--- config.mk ---
export PLATFORM = ihp-sg13g2
export DESIGN_NAME = rf_scrubber_arbiter
export DESIGN_NICKNAME = d
export VERILOG_FILES = /design/src/rtl/rf_scrubber_arbiter.sv
export SDC_FILE = /design/constraint.sdc
export NUM_CORES = 1
export LEC_CHECK = 0
export ABC_AREA = 1
export BUFFER_PORTS_ARGS = -buffer_cell sg13g2_buf_2
export CAP_MARGIN = 20
export CORE_ASPECT_RATIO = 1.25
export CORE_MARGIN = 20
export CORE_UTILIZATION = 50
export CTS_BUF_LIST = sg13g2_buf_16
export CTS_CLUSTER_DIAMETER = 100
export CTS_CLUSTER_SIZE = 4
export DETAILED_ROUTE_END_ITERATION = 6
export GPL_TIMING_DRIVEN = 0
export HOLD_SLACK_MARGIN = 0.03
export PLACE_DENSITY = 0.73
export SLEW_MARGIN = 20
export SYNTH_ARGS = -nofsm -noshare
export SYNTH_HDL_FRONTEND = slang
export SYNTH_SLANG_ARGS = --single-unit
--- constraint.sdc ---
create_clock -name s_clk_i -period 1.6 [get_ports s_clk_i]
set_clock_uncertainty 0.1 [all_clocks]
set_input_delay 0.32 -clock s_clk_i [delete_from_list [all_inputs] [get_ports s_clk_i]]
set_output_delay 0.32 -clock s_clk_i [all_outputs]
set_load 0.03 [all_outputs]
--- src/rtl/rf_scrubber_arbiter.sv ---
// Background RF scrubber that borrows the read ports only when the OP stage leaves them idle.
// Correctable errors are rewritten through a spare write slot; uncorrectable ones are reported.
module rf_scrubber_arbiter #(
   parameter int IDLE_WAIT = 4,
   parameter int CNT_W     = 8
) (
   input  logic             s_clk_i,
   input  logic             s_reset_i,
   input  logic             s_en_i,
   input  logic             s_op_req_i,
   input  logic [4:0]       s_op_rs1_i,
   input  logic [4:0]       s_op_rs2_i,
   output logic [4:0]       s_rf_rs1_o,
   output logic [4:0]       s_rf_rs2_o,
   input  logic [31:0]      s_rf_p1_i,
   input  logic [31:0]      s_rf_p2_i,
   input  logic [1:0]       s_rf_ce_i,
   input  logic [1:0]       s_rf_uce_i,
   input  logic             s_wb_busy_i,
   output logic             s_scr_we_o,
   output logic [4:0]       s_scr_wadd_o,
   output logic [31:0]      s_scr_wval_o,
   output logic [1:0]       s_uce_o,
   output logic [3:0]       s_uce_pair_o,
   output logic             s_pass_o,
   output logic [CNT_W-1:0] s_ce_cnt_o,
   output logic [1:0]       s_state_o
);

   localparam logic [1:0] ST_IDLE  = 2'd0;
   localparam logic [1:0] ST_READ  = 2'd1;
   localparam logic [1:0] ST_CHECK = 2'd2;
   localparam logic [1:0] ST_FIX   = 2'd3;
   localparam logic [3:0] WAIT_LAST = 4'(IDLE_WAIT - 1);

   logic [1:0]  state;
   logic [3:0]  k;
   logic [3:0]  wait_cnt;
   logic [1:0]  pend;
   logic [31:0] dat1;
   logic [31:0] dat2;
   logic        scrub_drive;
   logic [1:0]  ce_ok;
   logic        fix_go1;
   logic        fix_go2;
   logic        fix_done;

   // The OP stage wins the ports outright, even in the scrubber's own READ cycle.
   assign scrub_drive = (state == ST_READ) && !s_op_req_i;
   assign s_rf_rs1_o  = scrub_drive ? {k, 1'b0} : s_op_rs1_i;
   assign s_rf_rs2_o  = scrub_drive ? {k, 1'b1} : s_op_rs2_i;
   assign s_state_o   = state;

   // UCE dominates CE; register 0 is hardwired and never rewritten.
   assign ce_ok    = s_rf_ce_i & ~s_rf_uce_i & {1'b1, (k != 4'd0)};
   assign fix_go1  = !s_wb_busy_i && pend[0];
   assign fix_go2  = !s_wb_busy_i && !pend[0] && pend[1];
   assign fix_done = fix_go2 || (fix_go1 && !pend[1]);

   always_ff @(posedge s_clk_i) begin
      if (s_reset_i) begin
         state        <= ST_IDLE;
         k            <= 4'd0;
         wait_cnt     <= 4'd0;
         pend         <= 2'b00;
         dat1         <= 32'd0;
         dat2         <= 32'd0;
         s_scr_we_o   <= 1'b0;
         s_scr_wadd_o <= 5'd0;
         s_scr_wval_o <= 32'd0;
         s_uce_o      <= 2'b00;
         s_uce_pair_o <= 4'd0;
         s_pass_o     <= 1'b0;
         s_ce_cnt_o   <= '0;
      end else begin
         s_scr_we_o <= 1'b0;
         s_uce_o    <= 2'b00;
         s_pass_o   <= 1'b0;
         case (state)
            ST_IDLE: begin
               if (s_en_i && !s_op_req_i) begin
                  if (wait_cnt == WAIT_LAST) begin
                     wait_cnt <= 4'd0;
                     state    <= ST_READ;
                  end else begin
                     wait_cnt <= wait_cnt + 4'd1;
                  end
               end else begin
                  wait_cnt <= 4'd0;
               end
            end
            ST_READ: begin
               state <= (s_op_req_i || !s_en_i) ? ST_IDLE : ST_CHECK;
            end
            ST_CHECK: begin
               s_uce_o      <= s_rf_uce_i;
               s_uce_pair_o <= k;
               pend         <= ce_ok;
               dat1         <= s_rf_p1_i;
               dat2         <= s_rf_p2_i;
               if (ce_ok == 2'b00) begin
                  k        <= k + 4'd1;
                  s_pass_o <= (k == 4'd15);
                  state    <= ST_IDLE;
               end else begin
                  state <= ST_FIX;
               end
            end
            ST_FIX: begin
               if (fix_go1) begin
                  s_scr_we_o   <= 1'b1;
                  s_scr_wadd_o <= {k, 1'b0};
                  s_scr_wval_o <= dat1;
                  pend[0]      <= 1'b0;
               end else if (fix_go2) begin
                  s_scr_we_o   <= 1'b1;
                  s_scr_wadd_o <= {k, 1'b1};
                  s_scr_wval_o <= dat2;
                  pend[1]      <= 1'b0;
               end
               if ((fix_go1 || fix_go2) && (s_ce_cnt_o != '1)) begin
                  s_ce_cnt_o <= s_ce_cnt_o + 1'b1;
               end
               if (fix_done) begin
                  k        <= k + 4'd1;
                  s_pass_o <= (k == 4'd15);
                  state    <= ST_IDLE;
               end
            end
            default: state <= ST_IDLE;
         endcase
      end
   end

endmodule

==> flow_summary.toml, run 1 <==
[timing]
worst_pin_slew_ps = 253
rsz0062_at_grt = "no"
drv_fanout = 1
drv_slew = 0
timing.final.crit_share_pct = 93.8
finalCriticalPeriod_ps = 1500
hold_viol = 0
finalSetupViolCount = 0
fin_hold_ws_ps = 103
fmax_mhz = 666
relSlewSlack_pct = 89.9

[clock_network]
cts.sinks = 129
cts.path.max_buffers = 3
path_clk_slew_ps = 20
cts_tree = "done"
htree_num_levels = 5
cts_made_buffers = 49
ctsHoldBuffers = 0
cts-root-buf = "buf_16"
insertion_delay_ps = 280

[run]
cap_violations = 0

[routing]
avgRoutedWirePerCell_um = 23.9
wl_metal2_um = 13400
dr_total_vias = 5148
drt_iter0_drc = 249
route.metal3.wl_um = 10400
drcViolationCount = 0
via_per_inst = 5.03
routed.top_layer = "Metal4"
drtPass1Iterations = 4
ant_nets = 0
wl_metal4_um = 720
drt-total-wl_um = 24500

[final_layout]
drive_above_1_share_pct = 23.1
mostFrequentLayoutCells = "buf_2 (168), tiehi (129), dfrbpq_1 (128)"
fin_nets = 1107
layout_commonest_cell = "buf_2"
antennaDiodeCount = 0
syn2layout_area_growth_pct = 44.5

[yosys]
synthCells = 663
yosys_warnings = 1
synth.distinct_cells = 27
seq_area_frac_synth_pct = 59.1
ys_ff_latch = 129
avgSynthCellArea_um2 = 16.1
syn_area_um2 = 10700

[pwr]
power_mw = 10.4
p_leak_nw = 441
power.density_nw_per_um2 = 675
ir_worst_vdd_uv = 22600

[setup_path]
cp_common_cell = "buf_2"
cp_data_arrival_time_ps = 1550
cp.required_ps = 1650
cp-start-kind = "flop"
reg2reg_depth = 9
critPathMaxStageDelay_ps = 190
crit_type = "flop to flop"
crit_slowest_cell = "dfrbpq_1"
path_cells = "buf_8 -> nand2_1 -> nor2_1 -> buf_8 -> buf_2 -> buf_2 -> buf_2 -> buf_1 -> a21oi_1"
critPathMaxFanout = 8
cp-end-kind = "flop"

[floorplanning]
die_y_um = 204
nWellTaps = 0
core_area_um2 = 20700
die_x_um = 171
rows = 42
ioPinCount = 148
start_util_pct = 51.6
die_area_um2 = 34800

[grt]
grt_use_total_pct = 9.58
grt_max_degree = 17
overflow = 0
antenna_found_initial = 0
grt_pass1_vias = 5291
grt_pass1_wl_um = 36900

[placed_design]
dpl.hpwl_um = 18700
port_buffers = 146
place.gp.congestion = 0.534

[min_path]
hold_class = "primary input to flop"
hold_depth = 2

[run_status]
status = "complete, but fails checks"
violations = "fanout limit"
-- through the flow --
stage                     TNS, ps  setup WS, ps  instance area (um2)  utilization (%)  instances
after CTS                       0          19.5                15400             74.5       1023
after global placement          0           182                13000             62.5        937
after global routing            0          18.5                15500             74.6       1023
after floorplan                 0           297                11600                -        791
final                           0          98.8                15500             74.6       1023
after detailed placement    -2870          -145                13200             63.7        972
-- cell families (layout without fill, tap and decap cells) --
logic type | Yosys count | in the layout | share of synthesized area (%)
xor+xnor | 7 | 7 | 0.950
flops | 129 | 129 | 59.1
simple gates | 184 | 184 | 13.4
buf+inv | 135 | 367 | 8.65
compound gates | 207 | 207 | 17.9
other cells | 1 | 129 | 0.0678
-- state kept, by name, indices dropped and copies added (netlist names) --
signal,count
dat1,32
s_ce_cnt_o,8
k,4
dat2,32
s_scr_wval_o,32
wait_cnt,4
s_scr_we_o,1
s_state_o,2
s_scr_wadd_o,5
s_uce_o,2
s_uce_pair_o,4
pend,2
s_pass_o,1
-- layer usage --
layer | GRT usage [%] | up-vias
Metal1 | - | 2830
Metal2 | 24.8 | 2211
Metal3 | 14.5 | 107
Metal4 | 0.0903 | 0
Metal5 | 0 | -
-- cells in the mapped netlist --
cell type | count | area share, %
a22oi_1 | 1 | 0.10
xnor2_1 | 6 | 0.81
o21ai_1 | 117 | 9.9
nand4_1 | 4 | 0.41
nand2_2 | 2 | 0.20
buf_8 | 5 | 1.1
a21oi_1 | 82 | 7.0
nor4_1 | 1 | 0.10
nand3_1 | 12 | 1.0
nor2_1 | 50 | 3.4
dfrbpq_1 | 129 | 59
inv_2 | 1 | 0.068
nor2_2 | 1 | 0.10
nor3_1 | 5 | 0.42
buf_2 | 16 | 1.4
xor2_1 | 1 | 0.14
nor2b_1 | 7 | 0.59
or2_1 | 1 | 0.085
buf_1 | 17 | 1.2
nor3_2 | 2 | 0.31
a21oi_2 | 5 | 0.68
tiehi | 1 | 0.068
nand2b_1 | 1 | 0.085
nand2_1 | 98 | 6.6
buf_4 | 1 | 0.14
inv_1 | 95 | 4.8
a21o_1 | 2 | 0.24
-- final timing paths --
check	from	to	slack [ps]
worst max register to register	s_state_o[1]	s_scr_wval_o[11]	100
worst max-delay path	s_state_o[1]	s_scr_wval_o[11]	100
worst min register to register	s_uce_pair_o[0]	s_uce_pair_o[0]	180
worst min-delay path	s_rf_uce_i[0]	s_uce_o[0]	100
-- worst max-delay path: cells and delay by family, from the launching register on --
kind	cells	cell delay, ps
and+or+nand+nor	2	220
DFF	1	190
AOI/OAI and AO/OA	1	90
buffers and inverters	6	750
-- power breakdown --
| part | switching (mW) | internal, mW | total (mW) |
|---|---|---|---|
| combinational | 0.128 | 0.0796 | 0.208 |
| clock | 1.42 | 4.43 | 5.85 |
| sequential | 0.00109 | 4.38 | 4.38 |
| total | 1.55 | 8.89 | 10.4 |
-- layout make-up --
cell class,instances,area (um2)
fill,962,5270
multi-input combinational,398,3450
clock buffer,49,2220
clock inverter,1,5.44
sequential,129,6320
timing repair buffer,182,1600
tie,129,936
inverter,96,524
buffer,39,403
-- timing repair --
item                       CTS  global route
gates resized for setup      2             7
setup buffers                1             0
pin swaps                    1             0
setup endpoints to repair   32            49
Power figures use the tool's default switching activity.
==> run 2: changes to the inputs <==
--- a/config.mk
+++ b/config.mk
@@ -10,14 +10,14 @@
 export CAP_MARGIN = 20
 export CORE_ASPECT_RATIO = 1.25
 export CORE_MARGIN = 20
-export CORE_UTILIZATION = 50
+export CORE_UTILIZATION = 58
 export CTS_BUF_LIST = sg13g2_buf_16
 export CTS_CLUSTER_DIAMETER = 100
 export CTS_CLUSTER_SIZE = 4
 export DETAILED_ROUTE_END_ITERATION = 6
 export GPL_TIMING_DRIVEN = 0
 export HOLD_SLACK_MARGIN = 0.03
-export PLACE_DENSITY = 0.73
+export PLACE_DENSITY = 0.84
 export SLEW_MARGIN = 20
 export SYNTH_ARGS = -nofsm -noshare
 export SYNTH_HDL_FRONTEND = slang
==> flow_summary.toml, run 2 (synthesis gave the netlist of run 1 again) <==
[floorplanning]
core_area_um2 = 17800
die_area_um2 = 31000
rows = 39
nWellTaps = 0
start_util_pct = 60.0
die_x_um = 161
ioPinCount = 148
die_y_um = 192

[grt]
grt_use_total_pct = 12.0
grt_pass1_vias = 5656
grt_max_degree = 17
overflow = 0
antenna_found_initial = 0
grt_pass1_wl_um = 41600

[clock_network]
path_clk_slew_ps = 20
cts.sinks = 129
cts-root-buf = "buf_16"
cts.path.max_buffers = 3
insertion_delay_ps = 280
ctsHoldBuffers = 0
cts_made_buffers = 49
htree_num_levels = 5
cts_tree = "done"

[timing]
fmax_mhz = 668
finalSetupViolCount = 0
finalCriticalPeriod_ps = 1500
rsz0062_at_grt = "no"
timing.final.crit_share_pct = 93.5
drv_fanout = 1
final.setup.worst_slack_ps = 103
worst_pin_slew_ps = 231
relSlewSlack_pct = 90.8
drv_slew = 0
hold_viol = 0
finalSetupTns_ps = 0

[placed_design]
place.gp.congestion = 0.576
port_buffers = 146
post-place-ws_ps = -142
dpl.hpwl_um = 19700

[final_layout]
layout_commonest_cell = "buf_2"
drive_above_1_share_pct = 23.6
reg.largest.list = "dat1 x32, dat2 x32, s_scr_wval_o x32"
mostFrequentLayoutCells = "buf_2 (172), tiehi (129), dfrbpq_1 (128)"
num-fill-cells = 562
fin_util_pct = 86.9
antennaDiodeCount = 0
syn2layout_area_growth_pct = 44.9
fin_nets = 1109

[setup_path]
crit_type = "flop to primary output"
critPathMaxFanout = 8
cp-end-kind = "primary output"
cp_data_arrival_time_ps = 1080
cp.required_ps = 1180
cp-start-kind = "flop"

[pwr]
ir_worst_vdd_uv = 14300
intPower_mw = 8.89
p_sw_share_pct = 15.0
p_leak_nw = 296
combPwrFrac_pct = 2.1
p_seq_share_pct = 41.9
power_switching_mw = 1.57
p_clk_share_pct = 56.1
power.density_nw_per_um2 = 675

[routing]
drcViolationCount = 0
via_per_inst = 5.68
drt-total-wl_um = 27500
ant_nets = 0
dr_total_vias = 5822
drt_iter0_drc = 460
drtPass1Iterations = 5
avgRoutedWirePerCell_um = 26.8

[run]
cap_violations = 0

[run_status]
violations = "fanout limit"
status = "complete, but fails checks"

[min_path]
hold_class = "primary input to flop"
## run 2: layout make-up
| type | count | area [um2] | area share [%] |
|---|---|---|---|
| clock inverters | 1 | 5.44 | 0.0351 |
| clock buffers | 49 | 2220 | 14.3 |
| flip-flops and latches | 129 | 6320 | 40.8 |
| inverters | 96 | 524 | 3.38 |
| plain buffers | 39 | 403 | 2.60 |
| tie cells | 129 | 936 | 6.04 |
| repair buffers | 184 | 1630 | 10.5 |
| multi-input cells | 398 | 3450 | 22.3 |
## run 2: metrics by stage
stage          area [um2]  cells  hold WS, ps  total power [mW]
2_1_floorplan       11600    791          164              4.50
3_3_place_gp        13000    937          177              4.60
3_5_place_dp        13200    972          182              4.61
4_1_cts             15400   1023         76.3              10.5
5_1_grt             15500   1025         75.5              10.6
6_report            15500   1025         99.7              10.5
## run 2: metal layers
metal / part of all wire [%] / up-vias / routed length (um) / track usage [%]
Metal1: - / 2855 / - / -
Metal2: 54 / 2648 / 14800 / 33.7
Metal3: 39 / 317 / 10700 / 16.2
Metal4: 7.2 / 2 / 1980 / 0.576
Metal5: 0.058 / - / 16 / 0
## run 2: timing repair
action,4_1_cts,5_1_grt
endpoints found under the setup margin,34,50
resized for setup,3,13
setup buffers,1,2
pin swaps,1,1
gates cloned,0,0
## run 2: worst max-delay path, cell delays in order (launching register included)
cell	delay, ps
dfrbpq_1	190
buf_8	90
nor3_2	110
buf_2	120
buf_8	80
o21ai_1	80
buf_2	130
## run 2: final timing paths
path | startpoint | to | slack [ps] | cells past startpoint
max | s_state_o[1] | s_rf_rs1_o[3] | 100 | 6
min reg2reg | dat2[0] | dat2[0] | 190 | 2
max reg2reg | s_state_o[1] | s_scr_wval_o[26] | 130 | 9
min | s_rf_uce_i[0] | s_uce_o[0] | 100 | 2
## run 2: power by group through the flow
stage	sequential, mW	clock [mW]	combinational, mW
2_1_floorplan	4.41	0	0.0937
3_3_place_gp	4.41	0	0.186
3_5_place_dp	4.41	0	0.200
4_1_cts	4.38	5.88	0.204
5_1_grt	4.38	6.03	0.236
6_report	4.38	5.86	0.217
==> run 3: changes to the inputs <==
--- a/config.mk
+++ b/config.mk
@@ -11,7 +11,6 @@
 export CORE_ASPECT_RATIO = 1.25
 export CORE_MARGIN = 20
 export CORE_UTILIZATION = 58
-export CTS_BUF_LIST = sg13g2_buf_16
 export CTS_CLUSTER_DIAMETER = 100
 export CTS_CLUSTER_SIZE = 4
 export DETAILED_ROUTE_END_ITERATION = 6
==> flow_summary.toml, run 3 (synthesis gave the netlist of run 1 again) <==
[floorplanning]
start_util_pct = 60.0
ioPinCount = 148
die_x_um = 161
core_area_um2 = 17800
rows = 39
die_y_um = 192
die_area_um2 = 31000
nWellTaps = 0

[final_layout]
reg.largest.list = "dat1 x32, dat2 x32, s_scr_wval_o x32"
num-fill-cells = 567
syn2layout_area_growth_pct = 45.6
fin_util_pct = 87.4
drive_above_1_share_pct = 22.9
layout_commonest_cell = "buf_2"
fin_nets = 1160
post-route-cell-area_um2 = 15600
instances_no_fill = 1076
mostFrequentLayoutCells = "buf_2 (172), tiehi (129), dfrbpq_1 (127)"
antennaDiodeCount = 0

[setup_path]
cpLargestDelayFamily = "buffers and inverters"
cp-end-kind = "primary output"
cp.required_ps = 1180
critPathMaxStageDelay_ps = 220
crit_slowest_cell = "dfrbpq_2"
cp_data_arrival_time_ps = 1200
cp-start-kind = "flop"
path_buf_inv = 3
critPathMaxFanout = 8
crit_type = "flop to primary output"
reg2reg_slack_ps = 80
path_cells = "nor3_2 -> buf_2 -> buf_8 -> o21ai_1 -> buf_4"

[timing]
finalCriticalPeriod_ps = 1620
finalSetupViolCount = 1
worst_pin_slew_ps = 253
finalSetupTns_ps = -16.4
hold_viol = 0
drv_fanout = 1
timing.final.crit_share_pct = 101
final.setup.worst_slack_ps = -16.4
fin_hold_ws_ps = 42.0
rsz0062_at_grt = "yes"
drv_slew = 0
fmax_mhz = 619
relSlewSlack_pct = 89.9

[run_status]
status = "complete, but fails checks"
violations = "fanout limit, setup timing"

[clock_network]
cts_tree = "done"
cts.path.max_buffers = 3
cts_made_buffers = 49
path_clk_slew_ps = 20
cts-root-buf = "buf_8"
cts.sinks = 129
htree_num_levels = 5
insertion_delay_ps = 360

[min_path]
hold_class = "primary input to flop"

[placed_design]
port_buffers = 146
post-place-ws_ps = -142
place.gp.congestion = 0.576
dpl.hpwl_um = 19700
dp.cells = 972
place_area_um2 = 13200

[pwr]
power.density_nw_per_um2 = 567
ir_worst_vdd_uv = 25300
p_leak_nw = 282
power_mw = 8.84

[routing]
drtPass1Iterations = 5
via_per_inst = 5.60
drcViolationCount = 0
ant_nets = 0
avgRoutedWirePerCell_um = 26.9
drt-total-wl_um = 29000
drt_iter0_drc = 451
dr_total_vias = 6024

[grt]
antenna_found_initial = 0
overflow = 0
grt_pass1_vias = 5886
grt_max_degree = 17
grt_use_total_pct = 12.3
grt_pass1_wl_um = 42400

[run]
cap_violations = 0
-- run 3: changes by cell type in the layout (fill, tap and decap cells not counted), sizes merged --
cell and delta:
dlygate4sd3 +47, buf +4
-- run 3: worst min-delay path, stage by stage --
cell	delay, ps
buf_2	60
nand2_1	40
o21ai_1	40
-- run 3: layout make-up --
cell class	count	area (um2)	area share (%)
sequential	129	6320	40.6
clock inverter	1	5.44	0.0349
multi-input combinational	398	3460	22.2
buffer	38	379	2.43
tie	129	936	6.01
inverter	96	526	3.38
timing repair buffer	236	2440	15.7
clock buffer	49	1500	9.66
-- run 3: metal layers --
metal	vias to the layer above	share of wire, %	wire [um]	GRT usage, %
Metal2	2749	54	15800	34.3
Metal1	2942	-	-	-
Metal5	-	0.19	55	0
Metal3	327	38	10900	16.3
Metal4	6	7.7	2240	1.05
-- run 3: path summary, 6_finish.rpt --
kind,start,to,depth (start not counted)
max,s_state_o[1],s_rf_rs1_o[3],5
min,s_rf_p1_i[1],dat1[1],3
max reg2reg,s_state_o[0],s_scr_wval_o[24],9
min reg2reg,dat2[0],dat2[0],2
-- run 3: repair_timing --
action,4_1_cts,5_1_grt
pin swaps,1,3
gates resized for setup,8,13
hold buffers,39,8
setup buffers,4,4
setup endpoints to repair,43,57
endpoints found under the hold margin,39,8
-- run 3: power by group --
part           internal, mW  total [mW]  switching (mW)
Combinational         0.142       0.293           0.150
Clock                  2.96        4.17            1.21
Sequential             4.37        4.38         0.00121
